Note: the PDK is modified. The flow below ran on ASAP7 with modified .lib files, in which the cells' delays, pin capacitances and power were randomly rescaled. The results are therefore not those of the original ASAP7. The other PDK files (.lef, .gds, wire RC) are unchanged.

`src/rtl/inst_mem_loader.sv`:
```
// rtl/inst_mem_loader.sv - boot-time instruction memory loader with checksum and core hold
module inst_mem_loader #(
    parameter logic [31:0] BASE_ADDR = 32'h0000_0000,
    parameter int          DEPTH     = 1024
) (
    input  logic        clk,
    input  logic        rst,
    input  logic        in_valid,
    input  logic [7:0]  in_data,
    output logic        in_ready,
    output logic        mem_we,
    output logic [31:0] mem_addr,
    output logic [31:0] mem_wdata,
    output logic        cpu_hold,
    output logic        done,
    output logic        err
);

    typedef enum logic [2:0] {
        HDR0 = 3'd0,
        HDR1 = 3'd1,
        DATA = 3'd2,
        CSUM = 3'd3,
        RUN  = 3'd4,
        ERR  = 3'd5
    } state_t;

    state_t      state_q, state_d;
    logic [15:0] count_q, count_d;
    logic [15:0] idx_q, idx_d;
    logic [1:0]  lane_q, lane_d;
    logic [23:0] word_q, word_d;
    logic [7:0]  csum_q, csum_d;
    logic        mem_we_q, mem_we_d;
    logic [31:0] mem_addr_q, mem_addr_d;
    logic [31:0] mem_wdata_q, mem_wdata_d;

    logic        accepting;
    logic        accept;
    logic [15:0] hdr_count;

    // Byte acceptance depends only on state (and reset), never on in_valid.
    always_comb begin
        accepting = (state_q == HDR0) || (state_q == HDR1) ||
                    (state_q == DATA) || (state_q == CSUM);
    end

    assign in_ready  = rst & accepting;
    assign accept    = in_valid & in_ready;
    assign hdr_count = {count_q[15:8], in_data};

    // Next-state, datapath and write-strobe computation.
    always_comb begin
        state_d     = state_q;
        count_d     = count_q;
        idx_d       = idx_q;
        lane_d      = lane_q;
        word_d      = word_q;
        csum_d      = csum_q;
        mem_we_d    = 1'b0;
        mem_addr_d  = mem_addr_q;
        mem_wdata_d = mem_wdata_q;

        if (accept) begin
            // Every frame byte except the checksum itself feeds the running XOR.
            if (state_q != CSUM) begin
                csum_d = csum_q ^ in_data;
            end
            unique case (state_q)
                HDR0: begin
                    count_d = {in_data, 8'h00};
                    state_d = HDR1;
                end
                HDR1: begin
                    count_d = hdr_count;
                    if ({16'h0000, hdr_count} > 32'(DEPTH)) begin
                        state_d = ERR;
                    end else if (hdr_count == 16'h0000) begin
                        state_d = CSUM;
                    end else begin
                        state_d = DATA;
                    end
                end
                DATA: begin
                    lane_d = lane_q + 2'd1;
                    word_d = {word_q[15:0], in_data};
                    if (lane_q == 2'd3) begin
                        // Fourth byte completes the word: strobe it out next cycle.
                        mem_we_d    = 1'b1;
                        mem_wdata_d = {word_q, in_data};
                        mem_addr_d  = BASE_ADDR + {14'h0000, idx_q, 2'b00};
                        idx_d       = idx_q + 16'd1;
                        if (idx_q + 16'd1 == count_q) begin
                            state_d = CSUM;
                        end
                    end
                end
                CSUM: begin
                    state_d = (in_data == csum_q) ? RUN : ERR;
                end
                default: begin
                    state_d = state_q;
                end
            endcase
        end
    end

    // State and datapath registers; asynchronous active-low reset abandons any frame.
    always_ff @(posedge clk or negedge rst) begin
        if (!rst) begin
            state_q     <= HDR0;
            count_q     <= 16'h0000;
            idx_q       <= 16'h0000;
            lane_q      <= 2'd0;
            word_q      <= 24'h000000;
            csum_q      <= 8'h00;
            mem_we_q    <= 1'b0;
            mem_addr_q  <= BASE_ADDR;
            mem_wdata_q <= 32'h0000_0000;
        end else begin
            state_q     <= state_d;
            count_q     <= count_d;
            idx_q       <= idx_d;
            lane_q      <= lane_d;
            word_q      <= word_d;
            csum_q      <= csum_d;
            mem_we_q    <= mem_we_d;
            mem_addr_q  <= mem_addr_d;
            mem_wdata_q <= mem_wdata_d;
        end
    end

    assign mem_we    = mem_we_q;
    assign mem_addr  = mem_addr_q;
    assign mem_wdata = mem_wdata_q;
    assign done      = (state_q == RUN);
    assign err       = (state_q == ERR);
    assign cpu_hold  = (state_q != RUN);

endmodule

```
`config.mk`:
```
export PLATFORM = asap7
export DESIGN_NAME = inst_mem_loader
export DESIGN_NICKNAME = d
export VERILOG_FILES = /design/src/rtl/inst_mem_loader.sv
export SDC_FILE = /design/constraint.sdc
export NUM_CORES = 1
export LEC_CHECK = 0
export BC_NLDM_LIB_FILES = /design/modified/asap7sc7p5t_AO_RVT_FF_nldm_211120.lib /design/modified/asap7sc7p5t_INVBUF_RVT_FF_nldm_220122.lib /design/modified/asap7sc7p5t_OA_RVT_FF_nldm_211120.lib /design/modified/asap7sc7p5t_SIMPLE_RVT_FF_nldm_211120.lib /design/modified/asap7sc7p5t_SEQ_RVT_FF_nldm_220123.lib
export CORE_ASPECT_RATIO = 1.75
export CORE_MARGIN = 2
export CORE_UTILIZATION = 60
export CORNER = BC
export CTS_CLUSTER_DIAMETER = 5
export DETAILED_ROUTE_END_ITERATION = 12
export DONT_BUFFER_PORTS = 1
export PLACE_DENSITY = 0.78
export RECOVER_POWER = 25
export SYNTH_ARGS = -nofsm -noshare
export SYNTH_HDL_FRONTEND = slang
export SYNTH_SLANG_ARGS = --single-unit
```
`constraint.sdc`:
```
# times in ps, capacitances in fF
create_clock -name clk -period 780 [get_ports clk]
set_input_delay 0 -clock clk [delete_from_list [all_inputs] [get_ports clk]]
set_output_delay 0 -clock clk [all_outputs]
set_load 5 [all_outputs]
```
`asap7_excerpts/config.mk`:
```
# From asap7/config.mk (excerpt)
# A value set with ?= is a default, which the design's own settings replace.
export DONT_USE_CELLS          = *x1p*_ASAP7* *xp*_ASAP7*
export DONT_USE_CELLS          += SDF* ICG*
export MIN_ROUTING_LAYER       ?= M2
export MIN_CLK_ROUTING_LAYER   ?= M4
export MAX_ROUTING_LAYER       ?= M7
```
`asap7_excerpts/tech.lef`:
```
# From asap7/lef/asap7_tech_1x_201209.lef (excerpt)
LAYER M1
  TYPE ROUTING ;
  DIRECTION VERTICAL ;
  PITCH 0.036 ;
  WIDTH 0.018 ;
END M1
LAYER M2
  TYPE ROUTING ;
  DIRECTION HORIZONTAL ;
  WIDTH 0.018 ;
  PITCH 0.045 0.036 ;
END M2
LAYER M3
  TYPE ROUTING ;
  DIRECTION VERTICAL ;
  PITCH 0.036 ;
  WIDTH 0.018 ;
END M3
LAYER M4
  TYPE ROUTING ;
  DIRECTION HORIZONTAL ;
  PITCH 0.048 ;
  WIDTH 0.024 ;
END M4
LAYER M5
  TYPE ROUTING ;
  DIRECTION VERTICAL ;
  PITCH 0.048 ;
  WIDTH 0.024 ;
END M5
LAYER M6
  TYPE ROUTING ;
  DIRECTION HORIZONTAL ;
  PITCH 0.064 ;
  WIDTH 0.032 ;
END M6
LAYER M7
  TYPE ROUTING ;
  DIRECTION VERTICAL ;
  PITCH 0.064 ;
  WIDTH 0.032 ;
  TYPE ROUTING ;
  DIRECTION VERTICAL ;
END M7
# From asap7/lef/asap7sc7p5t_28_R_1x_220121a.lef (excerpt)
SITE asap7sc7p5t
  CLASS CORE ;
  SIZE 0.054 BY 0.270 ;
END asap7sc7p5t
```
`asap7_excerpts/setRC.tcl`:
```
# From asap7/setRC.tcl (excerpt)
# Resistance in kohm and capacitance in fF, per um of wire. Final timing uses extracted values instead.
set_layer_rc -layer M2 -resistance 4.62311E-02 -capacitance 1.84542E-01
set_layer_rc -layer M3 -resistance 3.63251E-02 -capacitance 1.53955E-01
set_layer_rc -layer M4 -resistance 2.03083E-02 -capacitance 1.89434E-01
set_layer_rc -layer M5 -resistance 1.93005E-02 -capacitance 1.71593E-01
set_layer_rc -layer M6 -resistance 1.18619E-02 -capacitance 1.76146E-01
set_layer_rc -layer M7 -resistance 1.25311E-02 -capacitance 1.47030E-01
set_wire_rc -signal -resistance 3.23151E-02 -capacitance 1.73323E-01
set_wire_rc -clock -resistance 5.13971E-02 -capacitance 1.44549E-01
```
`asap7_excerpts/modified/cells.lib`:
```
/* modified .lib (not the original values) */
/* Excerpt of the modified library that the flow read. Cells: for some kinds of gate, the type with
   the most instances after synthesis of the first run. Some cells of the worst setup path after
   synthesis of the first run are included. Delay tables are given for some arcs of that path, cut
   to the rows and columns near its slews and loads. Of an arc's conditions, only those that set its
   delay on the path are kept. Further tables are examples, with their first few index points only.
   Units and nominal conditions, the same in each file, are given once. Other cells, attributes and
   tables are omitted. */
/* /design/modified/asap7sc7p5t_AO_RVT_FF_nldm_211120.lib (modified) */
library (asap7sc7p5t_AO_RVT_FF_nldm_211120) {
  delay_model : table_lookup;
  capacitive_load_unit (1,ff);
  leakage_power_unit : "1pW";
  time_unit : "1ps";
  voltage_unit : "1V";
  nom_voltage : 0.77;
  lu_table_template (delay_template_7x7_x1) {
    variable_1 : input_net_transition;
    variable_2 : total_output_net_capacitance;
  }
  cell (AO21x1_ASAP7_75t_R) {
    area : 0.08748;
    leakage_power () {
      value : 48.3889;
    }
    pin (Y) {
      direction : output;
      function : "(A1 * A2) + (B)";
    }
    pin (A1) {
      direction : input;
      capacitance : 0.638608;
    }
    pin (A2) {
      direction : input;
      capacitance : 0.653198;
    }
    pin (B) {
      direction : input;
      capacitance : 0.653497;
    }
  }
  cell (AOI221x1_ASAP7_75t_R) {
    area : 0.20412;
    pin (Y) {
      direction : output;
      function : "(!A1 * !B1 * !C) + (!A1 * !B2 * !C) + (!A2 * !B1 * !C) + (!A2 * !B2 * !C)";
      timing () {
        related_pin : "B1";
        timing_sense : negative_unate;
        timing_type : combinational;
        when : "(A1 * !A2 * B2 * !C)";
        cell_rise (delay_template_7x7_x1) {
          index_1 ("20, 40");
          index_2 ("0.72, 1.44, 2.88");
          values ( \
            "15.92, 19.9827, 27.1558", \
            "19.2051, 24.0472, 32.4061" \
          );
        }
      }
    }
    pin (A1) {
      direction : input;
      capacitance : 1.00493;
    }
    pin (A2) {
      direction : input;
      capacitance : 0.9576;
    }
    pin (B1) {
      direction : input;
      capacitance : 1.0074;
    }
    pin (B2) {
      direction : input;
      capacitance : 0.965314;
    }
    pin (C) {
      direction : input;
      capacitance : 0.981941;
    }
  }
}
/* /design/modified/asap7sc7p5t_INVBUF_RVT_FF_nldm_220122.lib (modified) */
library (asap7sc7p5t_INVBUF_RVT_FF_nldm_211120) {
  lu_table_template (delay_template_7x7_x1) {
    variable_1 : input_net_transition;
    variable_2 : total_output_net_capacitance;
  }
  cell (BUFx2_ASAP7_75t_R) {
    area : 0.0729;
    leakage_power () {
      value : 44.3591;
    }
    pin (Y) {
      direction : output;
      function : "A";
    }
    pin (A) {
      direction : input;
      capacitance : 0.790548;
    }
  }
  cell (BUFx3_ASAP7_75t_R) {
    area : 0.08748;
    pin (Y) {
      direction : output;
      function : "A";
      timing () {
        related_pin : "A";
        timing_sense : positive_unate;
        timing_type : combinational;
        cell_fall (delay_template_7x7_x1) {
          index_1 ("20, 40");
          index_2 ("5.76, 11.52");
          values ( \
            "36.4571, 44.7344", \
            "44.7692, 53.2094" \
          );
        }
      }
    }
    pin (A) {
      direction : input;
      capacitance : 0.950113;
    }
  }
  cell (INVx1_ASAP7_75t_R) {
    area : 0.04374;
    leakage_power () {
      value : 22.179;
    }
    pin (Y) {
      direction : output;
      function : "!A";
      timing () {
        related_pin : "A";
        timing_sense : negative_unate;
        timing_type : combinational;
        cell_rise (delay_template_7x7_x1) {
          index_1 ("5, 10");
          index_2 ("0.72, 1.44, 2.88");
          values ( \
            "7.61913, 10.5162, 16.1891", \
            "9.78734, 12.9832, 18.6305" \
          );
        }
      }
    }
    pin (A) {
      direction : input;
      capacitance : 0.717902;
    }
  }
}
/* /design/modified/asap7sc7p5t_OA_RVT_FF_nldm_211120.lib (modified) */
library (asap7sc7p5t_OA_RVT_FF_nldm_211120) {
  lu_table_template (delay_template_7x7_x1) {
    variable_1 : input_net_transition;
    variable_2 : total_output_net_capacitance;
  }
  power_lut_template (power_template_7x7_x1) {
    variable_1 : input_transition_time;
    variable_2 : total_output_net_capacitance;
  }
  cell (OA21x2_ASAP7_75t_R) {
    area : 0.10206;
    leakage_power () {
      value : 58.0126;
    }
    pin (Y) {
      direction : output;
      function : "(A1 * B) + (A2 * B)";
      timing () {
        related_pin : "A1";
        timing_sense : positive_unate;
        timing_type : combinational;
        cell_rise (delay_template_7x7_x1) {
          index_1 ("5, 10");
          index_2 ("1.44, 2.88");
          values ( \
            "24.3014, 28.2333", \
            "26.5721, 30.5049" \
          );
        }
      }
      internal_power () {
        related_pin : "B";
        when : "(!A1 * A2)";
        rise_power (power_template_7x7_x1) {
          index_1 ("5, 10, 20");
          index_2 ("1.44, 2.88");
          values ( \
            "0.163614, 0.171186", \
            "0.159168, 0.166237", \
            "0.155584, 0.160643" \
          );
        }
      }
    }
    pin (A1) {
      direction : input;
      capacitance : 0.686376;
    }
    pin (A2) {
      direction : input;
      capacitance : 0.719824;
    }
    pin (B) {
      direction : input;
      capacitance : 0.706316;
    }
  }
}
/* /design/modified/asap7sc7p5t_SIMPLE_RVT_FF_nldm_211120.lib (modified) */
library (asap7sc7p5t_SIMPLE_RVT_FF_nldm_250407) {
  lu_table_template (delay_template_7x7) {
    variable_1 : input_net_transition;
    variable_2 : total_output_net_capacitance;
  }
  power_lut_template (power_template_7x7) {
    variable_1 : input_transition_time;
    variable_2 : total_output_net_capacitance;
  }
  cell (AND2x2_ASAP7_75t_R) {
    area : 0.08748;
    cell_leakage_power : 61.231;
    leakage_power () {
      value : 61.231;
    }
    pin (Y) {
      direction : output;
      function : "(A * B)";
      timing () {
        related_pin : "A";
        timing_sense : positive_unate;
        timing_type : combinational;
        cell_rise (delay_template_7x7) {
          index_1 ("5, 10, 20");
          index_2 ("1.44, 2.88");
          values ( \
            "16.2724, 19.0587", \
            "17.3585, 20.1422", \
            "19.2969, 22.0953" \
          );
        }
      }
    }
    pin (A) {
      direction : input;
      capacitance : 0.718219;
    }
    pin (B) {
      direction : input;
      capacitance : 0.732804;
    }
  }
  cell (NAND2x1_ASAP7_75t_R) {
    area : 0.08748;
    cell_leakage_power : 38.7021;
    leakage_power () {
      value : 38.7021;
    }
    pin (Y) {
      direction : output;
      function : "(!A) + (!B)";
      timing () {
        related_pin : "A";
        timing_sense : negative_unate;
        timing_type : combinational;
        cell_rise (delay_template_7x7) {
          index_1 ("5, 10, 20");
          index_2 ("0.72, 1.44");
          values ( \
            "11.012, 13.8552", \
            "13.3395, 16.1996", \
            "17.4579, 20.8611" \
          );
        }
      }
    }
    pin (A) {
      direction : input;
      capacitance : 1.31636;
    }
    pin (B) {
      direction : input;
      capacitance : 1.31827;
    }
  }
  cell (NOR2x1_ASAP7_75t_R) {
    area : 0.08748;
    cell_leakage_power : 22.019;
    leakage_power () {
      value : 22.019;
    }
    pin (Y) {
      direction : output;
      function : "(!A * !B)";
      timing () {
        related_pin : "A";
        timing_sense : negative_unate;
        timing_type : combinational;
        cell_rise (delay_template_7x7) {
          index_1 ("5, 10, 20");
          index_2 ("0.72, 1.44, 2.88");
          values ( \
            "7.55087, 9.65316, 13.765", \
            "8.90717, 11.0766, 15.2089", \
            "10.6545, 13.241, 17.8328" \
          );
        }
      }
    }
    pin (A) {
      direction : input;
      capacitance : 1.26375;
    }
    pin (B) {
      direction : input;
      capacitance : 1.28086;
    }
  }
  cell (OR2x2_ASAP7_75t_R) {
    area : 0.08748;
    cell_leakage_power : 46.9916;
    leakage_power () {
      value : 46.9916;
    }
    pin (Y) {
      direction : output;
      function : "(A) + (B)";
    }
    pin (A) {
      direction : input;
      capacitance : 0.654496;
    }
    pin (B) {
      direction : input;
      capacitance : 0.652128;
    }
  }
  cell (OR5x1_ASAP7_75t_R) {
    area : 0.11664;
    pin (Y) {
      direction : output;
      function : "(A) + (B) + (C) + (D) + (E)";
      timing () {
        related_pin : "B";
        timing_sense : positive_unate;
        timing_type : combinational;
        cell_fall (delay_template_7x7) {
          index_1 ("10, 20, 40, 80");
          index_2 ("0.72, 1.44");
          values ( \
            "54.0075, 59.9994", \
            "57.9202, 63.9172", \
            "65.5804, 71.6595", \
            "77.3787, 83.5635" \
          );
        }
      }
      timing () {
        related_pin : "E";
        timing_sense : positive_unate;
        timing_type : combinational;
        cell_fall (delay_template_7x7) {
          index_1 ("20, 40, 80");
          index_2 ("1.44, 2.88, 5.76, 11.52");
          values ( \
            "69.8695, 79.613, 95.6436, 123.489", \
            "74.3913, 84.1449, 100.235, 128.096", \
            "80.2687, 90.315, 106.634, 134.835" \
          );
        }
      }
    }
    pin (A) {
      direction : input;
      capacitance : 0.646768;
    }
    pin (B) {
      direction : input;
      capacitance : 0.595625;
    }
    pin (C) {
      direction : input;
      capacitance : 0.59334;
    }
    pin (D) {
      direction : input;
      capacitance : 0.593803;
    }
    pin (E) {
      direction : input;
      capacitance : 0.64028;
    }
  }
  cell (TIEHIx1_ASAP7_75t_R) {
    area : 0.04374;
    cell_leakage_power : 0.518908;
    leakage_power () {
      value : 0.518908;
    }
    pin (H) {
      direction : output;
      function : "1";
    }
  }
  cell (XNOR2x1_ASAP7_75t_R) {
    area : 0.17496;
    pin (Y) {
      direction : output;
      function : "(A * B) + (!A * !B)";
      timing () {
        related_pin : "A";
        timing_sense : positive_unate;
        timing_type : combinational;
        when : "B";
        cell_fall (delay_template_7x7) {
          index_1 ("20, 40, 80");
          index_2 ("0.72, 1.44");
          values ( \
            "27.7026, 30.3775", \
            "33.994, 36.7349", \
            "42.5816, 45.478" \
          );
        }
      }
    }
    pin (A) {
      direction : input;
      capacitance : 2.10153;
    }
    pin (B) {
      direction : input;
      capacitance : 2.12405;
    }
  }
  cell (XOR2x2_ASAP7_75t_R) {
    area : 0.16038;
    cell_leakage_power : 134.062;
    leakage_power () {
      value : 134.062;
    }
    pin (Y) {
      direction : output;
      function : "(A * !B) + (!A * B)";
      internal_power () {
        related_pin : "B";
        rise_power (power_template_7x7) {
          index_1 ("5, 10");
          index_2 ("1.44, 2.88");
          values ( \
            "1.19456, 1.20703", \
            "1.18325, 1.19824" \
          );
        }
      }
    }
    pin (A) {
      direction : input;
      capacitance : 1.24478;
    }
    pin (B) {
      direction : input;
      capacitance : 1.35217;
    }
  }
}
/* /design/modified/asap7sc7p5t_SEQ_RVT_FF_nldm_220123.lib (modified) */
library (asap7sc7p5t_SEQ_RVT_FF_nldm_220123) {
  lu_table_template (delay_template_7x7) {
    variable_1 : input_net_transition;
    variable_2 : total_output_net_capacitance;
  }
  power_lut_template (passive_power_template_7x1) {
    variable_1 : input_transition_time;
  }
  cell (DFFASRHQNx1_ASAP7_75t_R) {
    area : 0.37908;
    leakage_power () {
      value : 141.097;
    }
    pin (QN) {
      direction : output;
      function : "IQN";
      timing () {
        related_pin : "CLK";
        timing_sense : non_unate;
        timing_type : rising_edge;
        cell_fall (delay_template_7x7) {
          index_1 ("5, 10");
          index_2 ("5.76, 11.52");
          values ( \
            "85.7126, 109.327", \
            "88.0458, 111.659" \
          );
        }
      }
    }
    pin (CLK) {
      direction : input;
      capacitance : 0.488057;
      internal_power () {
        when : "(!D * !RESETN * !SETN * !QN)";
        rise_power (passive_power_template_7x1) {
          index_1 ("5, 10");
          values ( \
            "0.19401, 0.191203" \
          );
        }
      }
    }
    pin (D) {
      direction : input;
      capacitance : 0.604726;
    }
    pin (RESETN) {
      direction : input;
      capacitance : 0.778822;
    }
    pin (SETN) {
      direction : input;
      capacitance : 1.12953;
    }
    ff (IQN,IQNN) {
      clear : "!SETN";
      clocked_on : "CLK";
      next_state : "!D";
      preset : "!RESETN";
    }
  }
}
```
# results with the modified .lib
# Word level (Yosys, flattened, before mapping)
# Cells that the tools add are included.
# word_totals
register_bits	118
in_bits	11
output_inout_bits	69
# op_classes
bitwise	4
n_mux	10
n_addsub	2
order_cmp	1
reduce_logical	13
n_eq_ne	12
# ops
op	n
16-bit one-hot mux with 2 select lines	1
16-bit by 1-bit adder with 16-bit output (second input constant)	1
16-bit == test	1
16-bit by 11-bit greater-than comparator with 1-bit output (second input constant)	1
16-bit logical NOT	1
3-bit one-hot mux with 4 select lines	1
3-bit two-way mux	3
8-bit == test	1
8-bit XOR	1
3-bit by 2-bit == test with 1-bit output (second input constant)	2
3-bit == test (second input constant)	2
2-bit AND reduction	3
3-bit AND reduction	2
1-bit two-way mux	5
2-bit by 1-bit != test with 1-bit output (second input constant)	2
4-bit AND reduction	1
4-bit nonzero test	1
3-bit by 1-bit == test with 1-bit output (second input constant)	1
3-bit logical NOT	1
1-bit logical OR	3
3-bit by 2-bit != test with 1-bit output (second input constant)	1
3-bit != test (second input constant)	1
2-bit by 1-bit adder with 2-bit output (second input constant)	1
1-bit AND	2
other kinds (3)	3

# Logic depth before layout (Yosys ltp)
# Gate-level depths: netlist of the first run.
# depth
depth_word	7
mapped_depth	9
depth_no_buf	7

# Least setup slack after synthesis of the first run
# Ideal clock, no wire load.
# synth_path
kind	flip-flop to flip-flop
startpoint	register idx_q[1]
endpoint	register state_q[0]
path_slack_ps	236.5
required_time_ps	754.9
setup_time_ps	25.1
arrival_ps	518.4
stages_incl_launch_ff	9
cell_sequence	DFFASRHQNx1 -> OR5x1 -> BUFx3 -> OR4x1 -> OR5x1 -> XNOR2x1 -> OR5x1 -> OR5x1 -> AOI221x1
# synth_between
elab_chain_len	4
# synth_lines
item	line_no	rtl
from (decl)	30	logic [15:0] idx_q, idx_d;
from (signal assigned)	123	idx_q <= idx_d;
16-bit by 1-bit adder with 16-bit output	93	if (idx_q + 16'd1 == count_q) begin
16-bit == test	93	
2-bit by 1-bit != test with 1-bit output (no source line)	--	
4-bit AND reduction (no source line)	--	
to (signal assigned)	121	state_q <= state_d;
to (decl)	28	state_t state_q, state_d;
# No other way between the ends.
# A chain may end at the register's enable or synchronous reset.

# Worst setup path in the final report of the first run
# layout_path
startpoint	register state_q[1]
endpoint	register mem_wdata_q[6] (netlist: mem_wdata[6])
# layout_between
elab_chain_len	7
elab_cells_between_ends	10
# layout_lines
item	line_no	rtl
3-bit by 1-bit == test with 1-bit output / 3-bit logical NOT (equally long branches)	44	accepting = (state_q == HDR0) || (state_q == HDR1) ||
1-bit logical OR (2 in series)	44	
1-bit logical OR	45	(state_q == DATA) || (state_q == CSUM);
1-bit AND	48	assign in_ready = rst & accepting;
1-bit AND	49	assign accept = in_valid & in_ready;
3-bit AND reduction (no source line) *	--	
to (signal assigned)	129	mem_wdata_q <= mem_wdata_d;
to (decl)	36	logic [31:0] mem_wdata_q, mem_wdata_d;
# Every way passes the cells marked *; elsewhere a longest branch is shown, timed or not.

# The excerpt's cells in the synthesized netlist of the first run
# synth_cell_usage
cell	n	area_um2
DFFASRHQNx1	118	44.731
INVx1	70	3.062
NAND2x1	47	4.112
OA21x2	46	4.695
BUFx2	39	2.843
AO21x1	28	2.449
XOR2x2	26	4.170
NOR2x1	25	2.187
AND2x2	23	2.012
OR2x2	13	1.137
OR5x1	8	0.933
AOI221x1	1	0.204
XNOR2x1	1	0.175
BUFx3	1	0.087
TIEHIx1	1	0.044
other types (14)	103	12.291
all cells	550	85.133

# Slew, load and delay along the worst setup path after synthesis of the first run
# Ideal clock, no wire load.
# synth_launch
kind	flip-flop to flip-flop
launch_clock_arrival_ps	0.0
# synth_path_arcs
cell	pins	edges	input_slew_ps	load_fF	arc_delay_ps	out_arrival_ps
DFFASRHQNx1	CLK->QN	rise->fall	0.0	6.00	84.4	84.4
OR5x1	B->Y	fall->fall	63.2	0.95	74.4	158.7
BUFx3	A->Y	fall->fall	25.5	7.98	42.0	200.7
OR4x1	B->Y	fall->fall	28.7	2.64	66.8	267.5
OR5x1	E->Y	fall->fall	37.4	3.38	86.4	353.9
XNOR2x1	A->Y	fall->fall	48.7	0.60	35.4	389.2
OR5x1	B->Y	fall->fall	19.2	0.64	57.0	446.2
OR5x1	A->Y	fall->fall	20.6	1.01	56.2	502.5
AOI221x1	B1->Y	fall->rise	24.4	0.60	16.0	518.4
# synth_path_end
arrival_ps	518.4
required_time_ps	754.9
path_slack_ps	236.5

# results with the modified .lib
==> reports/metrics.yaml, run 1 <==
status: "complete, but fails checks"
violations: "capacitance limit, slew limit"
grt.total_usage: 0.07858
crit_path_top_delay_cell: "BUFx3"
critPathMaxFanout: 87
syn_inst: 550
wl_um: 1630
ys_top_cells_by_area: "DFFASRHQNx1 (53%), OA21x2 (5.5%), XOR2x2 (4.9%), NAND2x1 (4.8%), XNOR2x2 (4.7%)"
pre_cts_ws_ps: 180.4
worstSkewPairLatency_ps: 126
tns_ps: 0
area_delta_synth_final_pct: 19.56
numCtsBuffers: 17
grt_pass1_wl_um: 2578
ys_warn_count: 1
clockBufferDepth: 2
grt_overflow: 0
route.antenna.remaining_nets: 0
die_y_um: 19.76
first_iter_violations: 159
fp.coreArea_um2: 137.1
num_antenna_cells: 0
placed_cells: 757
io_pins: 80
final_nets: 750
synth-adder-area-share: 0
slew_viol_final: 156
max_slew_margin: -0.9071
hold_buffers: 75
avgSynthCellArea_um2: 0.1548
cp_top_family: "buffers and inverters"
routabilityCongestion: 0.5689
regToRegSetupSlack_ps: 137
hold_path.class: "primary input to register"
cap_viol_max_count: 1
wl_m4_um: 177
grt_pass1_vias: 4976
crit_path_start_kind: "register"
seq_area_frac_synth: 0.5254
syn_area_um2: 85.13
cts_setup_buffers: 0
yosys.cell_types.count: 29
synth-compound-area-share: 0.1336
wl_m3_um: 889
worst_r2r_path_depth: 8
cts_tree: "built"
synth_seq_cells: 118
setup_ws_ps: 137.0
portBuffers: 0
synth_area_leader_cell: "DFFASRHQNx1"
path_clk_slew_ps: 22
final_hold_viol_count: 0
worstMarginPinSlew_ps: 610.3
drc: 0
synth_xor_xnor_area_share: 0.09813
n_fill_cell: 668
crit_arrival_ps: 760
path_buf_inv: 3
leakage_uw: 0.03547
critPathLaunch: "state_q[1]"
finalSetupViolCount: 0
critical_path.cell_chain: "INVx1 > AND3x1 > AND2x2 > NAND2x1 > INVx4 > BUFx3 > AND2x2 > AO21x1"
die_w_um: 13.00
via_per_inst: 6.174
fin_crit_ps: 643.0
firstDrtPassIters: 3
yosys.area_share.simple: 0.1697
synth_top_area_share: 0.5254
fin_cells: 866
cp-end-kind: "register"
holdWs_ps: 5.314
dp_hpwl_um: 1094
cts_sinks: 118
fin_area_um2: 101.8
fmax_mhz: 1555
synth_comb_area_leader: "simple AND/OR/NAND/NOR gates"
vias: 5347
num_rows: 57
m2Wirelength_um: 490
initial_utilization: 0.6208
floorplan.die_area_um2: 256.9
fin_crit_sh: 0.8243
skew_ps: 7.739
placed_area_um2: 91.37
grt_max_degree: 119
cts-root-buf: "BUFx4"
critPathRequiredTime_ps: 897
path_class: "register to register"
wire_per_inst_um: 1.882
h-tree-depth: 4
drive_gt1_frac: 0.3285
vdd_ir_drop_max_mv: 3.405
r2r-end: "mem_wdata[6]"
rr_startpoint: "state_q[1]"
path_common_cell: "AND2x2"
rsz0062_at_grt: "no"
critPathCapture: "mem_wdata[6]"
max_stage_delay_ps: 96
p_per_area_nw_per_um2: 9152
cp.depth: 8
-- layout make-up --
| cell class | count | area (um^2) | area share |
|---|---|---|---|
| tie cells | 134 | 5.861 | 0.05758 |
| multi-input cells | 319 | 34.18 | 0.3358 |
| flip-flops and latches | 118 | 44.73 | 0.4395 |
| clock buffers | 20 | 3.718 | 0.03653 |
| repair buffers | 79 | 5.817 | 0.05716 |
| clock inverters | 12 | 1.050 | 0.01031 |
| inverters | 70 | 3.106 | 0.03051 |
| well taps | 114 | 3.324 | 0.03266 |
-- cells in the mapped netlist --
cell type and number:
OR3x1 11, DFFASRHQNx1 118, OAI21x1 4, OR5x1 8
AOI211x1 1, AND5x1 3, NAND3x1 2, TIELOx1 1
AO22x1 8, XOR2x2 26, BUFx2 39, OR2x2 13
OA211x2 2, OR4x1 4, XNOR2x1 1, OA21x2 46
BUFx3 1, NOR2x1 25, NAND2x1 47, AO21x1 28
BUFx6f 1, AOI21x1 18, AND3x1 22, AND4x1 1
AND2x2 23, AOI221x1 1, INVx1 70, XNOR2x2 25
TIEHIx1 1
-- power by group --
| group | switching, uW | internal, uW | total, uW | leakage [uW] |
|---|---|---|---|---|
| Sequential | 67.9 | 165 | 233 | 0.0101 |
| Combinational | 217 | 230 | 447 | 0.0231 |
| Clock | 111 | 141 | 251 | 0.00231 |
-- cells in the final DEF (no fill, tap or decap), drive strengths merged --
cell type,count
AND2,23
AND3,22
AND4,1
AND5,3
AO21,28
AO22,8
AOI21,18
AOI211,1
AOI221,1
BUF,99
DFFASRHQN,118
INV,82
NAND2,47
NAND3,2
NOR2,25
OA21,46
OA211,2
OAI21,4
OR2,13
OR3,11
OR4,4
OR5,8
TIEHI,118
TIELO,16
XNOR2,26
XOR2,26
-- worst reg2reg max path, delay by kind of cell, from the launching register on --
| family | cells | stage delay (ps) |
|---|---|---|
| and+or+nand+nor | 4 | 219 |
| AOI/OAI and AO/OA | 1 | 21 |
| buffers and inverters | 3 | 300 |
| DFF | 1 | 96 |
-- metrics by stage --
step	utilization	power, uW
2_1_floorplan	-	620.4
3_3_place_gp	0.6663	642.6
3_5_place_dp	0.6663	649.3
4_1_cts	0.7425	930.8
5_1_grt	0.7423	961.8
6_report	0.7423	931.5
-- routing by layer --
metal	up-vias	part of all wire	global-route usage
M2	2928	0.30	0.1491
M6	0	0	0
M5	0	0.045	0.02960
M3	349	0.55	0.1735
M7	-	0	0
M1	1989	-	-
M4	81	0.11	0.02969
-- how the worst min path moves through the flow --
stage | start | cells past startpoint | to | slack, ps
floorplan | rst | 0 | count_q[0] | -26
global placement | rst | 0 | mem_addr[6] | -20
detailed placement | rst | 0 | mem_wdata[25] | -20
CTS | in_data[7] | 6 | state_q[0] | 0.6
global route | in_data[2] | 6 | state_q[0] | 2
finish | in_valid | 5 | word_q[13] | 5
-- state kept, by name, indices dropped and copies added, names as in the netlist --
register,count
csum_q,8
count_q,16
mem_we,1
idx_q,16
mem_wdata,32
state_q,3
mem_addr,16
lane_q,2
word_q,24
-- logic make-up (layout without fill, tap and decap cells) --
group | count (synthesis) | after routing
xor+xnor | 52 | 52
simple gates | 159 | 159
compound gates | 108 | 108
other cells | 2 | 134
buf+inv | 111 | 181
flops | 118 | 118
Power figures use the tool's default switching activity.
==> run 2, diff against run 1 <==
==> constraint.sdc (replaced) <==
# times in ps, capacitances in fF
create_clock -name clk -period 600 [get_ports clk]
set_input_delay 0 -clock clk [delete_from_list [all_inputs] [get_ports clk]]
set_output_delay 0 -clock clk [all_outputs]
set_load 5 [all_outputs]
# results with the modified .lib
==> run 2 against run 1 <==
  * The flow still finishes with violations (capacitance limit, slew limit)
  * Sequential power increased by 29%
  * Clock skew increased by 1.4 ps
  * Via count grew 0.75%
  * Fmax increased by 18%
  * Register-to-register slack worse by 81 ps
  * Worst hold slack gained 0.21 ps
  * Critical endpoint is now state_q[0]
==> reports/metrics.yaml, run 2 (synthesized netlist as in run 1, its figures left out) <==
status: "complete, but fails checks"
violations: "capacitance limit, slew limit"
grt_pass1_wl_um: 2570
die_y_um: 19.76
crit_arrival_ps: 645
drive_gt1_frac: 0.3258
regToRegSetupSlack_ps: 56
final_nets: 750
io_pins: 80
first_iter_violations: 158
via_per_inst: 6.221
wl_m3_um: 884
final_cell_mix: "DFFASRHQNx1 (118), TIEHIx1 (118), INVx1 (71), BUFx2 (69), NAND2x1 (47)"
grt_pass1_vias: 5092
cts_tree: "built"
fmax_mhz: 1840
rr_startpoint: "idx_q[1]"
hold_path.class: "primary input to register"
h-tree-depth: 4
cp-end-kind: "register"
die_w_um: 13.00
slew_viol_final: 119
dp_hpwl_um: 1132
critPathLaunch: "idx_q[1]"
fin_cells: 866
grt_overflow: 0
wire_per_inst_um: 1.894
fin_area_um2: 101.9
placed_cells: 764
drc: 0
cts_setup_buffers: 0
firstDrtPassIters: 4
placed_area_um2: 92.10
leakage_uw: 0.03546
final_hold_viol_count: 0
largest_reg_flops: 32
crit_path_start_kind: "register"
critPathCapture: "state_q[0]"
skew_ps: 9.140
grt.total_usage: 0.07862
wl_m4_um: 166
finalSetupViolCount: 0
route.antenna.remaining_nets: 0
num_rows: 57
cap_viol_max_count: 1
critPathMaxFanout: 6
m2Wirelength_um: 516
fp.coreArea_um2: 137.1
cts_sinks: 118
fin_crit_sh: 0.9059
tns_ps: 0
num_antenna_cells: 0
worst_r2r_path_depth: 7
p_per_area_nw_per_um2: 11870
hold_buffers: 69
vdd_ir_drop_max_mv: 3.860
path_class: "register to register"
vias: 5387
r2r-end: "state_q[0]"
worstMarginPinSlew_ps: 640.2
portBuffers: 0
routabilityCongestion: 0.5984
holdWs_ps: 5.526
numCtsBuffers: 17
setup_ws_ps: 56.44
rsz0062_at_grt: "no"
wl_um: 1640
worstSkewPairLatency_ps: 127
floorplan.die_area_um2: 256.9
grt_max_degree: 119
pre_cts_ws_ps: 67.28
fin_crit_ps: 543.6
initial_utilization: 0.6208
max_slew_margin: -1.001
critPathRequiredTime_ps: 701
path_clk_slew_ps: 21
area_delta_synth_final_pct: 19.70
cts-root-buf: "BUFx4"
clockBufferDepth: 2
## run 2: layout make-up
| cell class | instances | area, um^2 |
|---|---|---|
| sequential | 118 | 44.73 |
| fill | 645 | 35.23 |
| multi-input combinational | 319 | 34.18 |
| timing repair buffer | 79 | 6.036 |
| tie | 134 | 5.861 |
| clock buffer | 21 | 3.835 |
| tap | 114 | 3.324 |
| inverter | 70 | 3.106 |
| clock inverter | 11 | 0.8311 |
## run 2: how the worst min path moves through the flow
| stage | start | end | slack (ps) | cells past startpoint |
|---|---|---|---|---|
| after floorplan | rst | count_q[0] | -26 | 0 |
| after CTS | in_data[2] | state_q[0] | 0.6 | 6 |
| after detailed placement | rst | word_q[0] | -20 | 0 |
| final | in_data[2] | state_q[0] | 6 | 6 |
| after global placement | rst | word_q[14] | -20 | 0 |
| after global routing | in_data[2] | state_q[0] | 1 | 6 |
## run 2: layer usage
layer / global-route usage / part of all wire / vias up
M1: - / - / 1989
M5: 0.02992 / 0.045 / 0
M3: 0.1720 / 0.54 / 359
M2: 0.1511 / 0.31 / 2962
M6: 0 / 0 / 0
M4: 0.02953 / 0.10 / 77
M7: 0 / 0 / -
## run 2: report_power, final
| group | internal (uW) | leakage, uW | switching (uW) |
|---|---|---|---|
| clock network | 182 | 0.00220 | 137 |
| registers | 214 | 0.0101 | 85.2 |
| logic | 299 | 0.0232 | 292 |
| total | 695 | 0.0355 | 514 |
## run 2: through the flow
stage               utilization  power (uW)
floorplan                     -       806.5
global placement         0.6717       840.8
detailed placement       0.6717       853.6
CTS                      0.7439        1206
global route             0.7431        1246
finish                   0.7431        1209
## run 2: worst max-delay path: stages, from the launching register on
cell and delay (ps):
DFFASRHQNx1 95, OR5x1 84, OR4x1 74, OR5x1 90
XNOR2x1 38, OR5x1 60, OR5x1 59, AOI221x1 17
==> run 3, diff against run 2 <==
--- a/config.mk
+++ b/config.mk
@@ -10,11 +10,13 @@
 export CORE_MARGIN = 2
 export CORE_UTILIZATION = 60
 export CORNER = BC
-export CTS_CLUSTER_DIAMETER = 5
+export CTS_BUF_LIST = BUFx8_ASAP7_75t_R
+export CTS_CLUSTER_DIAMETER = 40
 export DETAILED_ROUTE_END_ITERATION = 12
 export DONT_BUFFER_PORTS = 1
 export PLACE_DENSITY = 0.78
 export RECOVER_POWER = 25
+export SLEW_MARGIN = 20
 export SYNTH_ARGS = -nofsm -noshare
 export SYNTH_HDL_FRONTEND = slang
 export SYNTH_SLANG_ARGS = --single-unit
# results with the modified .lib
==> run 3 against run 2 <==
  * Highest routed layer unchanged
  * Critical path type unchanged
  * Core utilization down 1.3 points
  * Clock skew down 3.3 ps
  * Die area unchanged
  * Largest cell class unchanged
  * The flow still finishes with violations (capacitance limit, slew limit)
  * Worst setup slack better by 5.7 ps
==> reports/metrics.yaml, run 3 (synthesized netlist as in run 1, its figures left out) <==
regToRegSetupSlack_ps: 62
path_class: "register to register"
dp_hpwl_um: 1132
rsz0062_at_grt: "no"
skew_ps: 5.817
clockBufferDepth: 2
grt.total_usage: 0.07851
crit_arrival_ps: 608
violations: "capacitance limit, slew limit"
critical_path.cell_chain: "OR5x1 > OR4x1 > OR5x1 > XNOR2x1 > OR5x1 > OR5x1 > AOI221x1"
final_cell_mix: "DFFASRHQNx1 (118), TIEHIx1 (118), INVx1 (71), BUFx2 (54), NAND2x1 (47)"
wl_um: 1640
final_hold_viol_count: 0
route.antenna.remaining_nets: 0
leakage_uw: 0.03477
path_buf_inv: 0
m2Wirelength_um: 515
h-tree-depth: 4
grt_overflow: 0
critPathCapture: "state_q[0]"
cap_viol_max_count: 1
max_stage_delay_ps: 95
fin_crit_ps: 537.9
totalPowerFinal_uw: 1143
final_nets: 735
largest_reg_flops: 32
wl_m4_um: 173
worstMarginPinSlew_ps: 659.1
r2r-end: "state_q[0]"
final_util: 0.7306
via_per_inst: 6.266
rr_startpoint: "idx_q[1]"
first_iter_violations: 125
cp_top_family: "simple AND/OR/NAND/NOR gates"
die_w_um: 13.00
critPathLaunch: "idx_q[1]"
area_delta_synth_final_pct: 17.67
routabilityCongestion: 0.5984
vias: 5332
grt_pass1_wl_um: 2562
critPathMaxFanout: 6
die_y_um: 19.76
firstDrtPassIters: 4
initial_utilization: 0.6208
hold_path.class: "primary input to register"
vdd_ir_drop_max_mv: 4.333
crit_path_start_kind: "register"
status: "complete, but fails checks"
path_common_cell: "OR5x1"
crit_path_top_delay_cell: "DFFASRHQNx1"
cts-root-buf: "BUFx8"
p_per_area_nw_per_um2: 11400
fin_crit_sh: 0.8965
worstSkewPairLatency_ps: 92
num_antenna_cells: 0
max_slew_margin: -1.060
slew_viol_final: 119
fp.coreArea_um2: 137.1
cts_tree: "built"
wire_per_inst_um: 1.927
holdWs_ps: 6.633
worst_r2r_path_depth: 7
fmax_mhz: 1859
tns_ps: 0
drc: 0
grt_max_degree: 119
n_fill_cell: 680
cp-end-kind: "register"
wl_m3_um: 878
portBuffers: 0
numCtsBuffers: 17
drive_gt1_frac: 0.3121
grt_pass1_vias: 5023
critPathRequiredTime_ps: 670
cts_sinks: 118
cp.depth: 7
num_rows: 57
io_pins: 80
floorplan.die_area_um2: 256.9
finalSetupViolCount: 0
path_clk_slew_ps: 21
run 3: metrics by stage:
stage | cells | worst slack (ps) | area, um^2
6_report | 851 | 62.11 | 100.2
4_1_cts | 849 | 64.32 | 100.2
3_5_place_dp | 764 | 67.28 | 92.10
5_1_grt | 851 | 53.22 | 100.2
2_1_floorplan | 682 | 56.47 | 90.91
3_3_place_gp | 764 | 72.59 | 92.10
run 3: layout make-up:
cell class                 count  area (um^2)  share of cell area
clock buffer                  17        2.974             0.02969
clock inverter                15        1.064             0.01062
tie                          134        5.861             0.05851
tap                          114        3.324             0.03318
sequential                   118        44.73              0.4465
timing repair buffer          64        4.943             0.04934
multi-input combinational    319        34.18              0.3411
inverter                      70        3.106             0.03100
run 3: layer usage:
| layer | share of wire | GRT usage |
|---|---|---|
| M7 | 0 | 0 |
| M6 | 0 | 0 |
| M5 | 0.044 | 0.02820 |
| M4 | 0.11 | 0.02797 |
| M3 | 0.54 | 0.1719 |
| M2 | 0.31 | 0.1537 |
run 3: tightest hold or removal path, stage by stage:
cell and delay (ps):
BUFx2 19, BUFx2 26, BUFx2 26, NAND2x1 27, AOI221x1 22
run 3: timing repair:
action                    in CTS  in global routing
setup buffers                  0                  0
hold buffers                  53                  2
hold endpoints to repair     179                  9
run 3: where the power goes:
part           total [uW]  leakage, uW  switching [uW]  internal (uW)
clock network         260      0.00180             127            133
logic                 583       0.0229             289            294
registers             299       0.0101            84.8            215
total                1140       0.0348             501            642
run 3: how the worst min path moves through the flow:
stage,start,end,slack (ps),cells past startpoint
finish,in_valid,state_q[0],7,5
CTS,in_data[3],count_q[11],0.006,4
floorplan,rst,count_q[0],-26,0
global route,in_valid,state_q[0],5,5
global placement,rst,word_q[14],-20,0
detailed placement,rst,word_q[0],-20,0
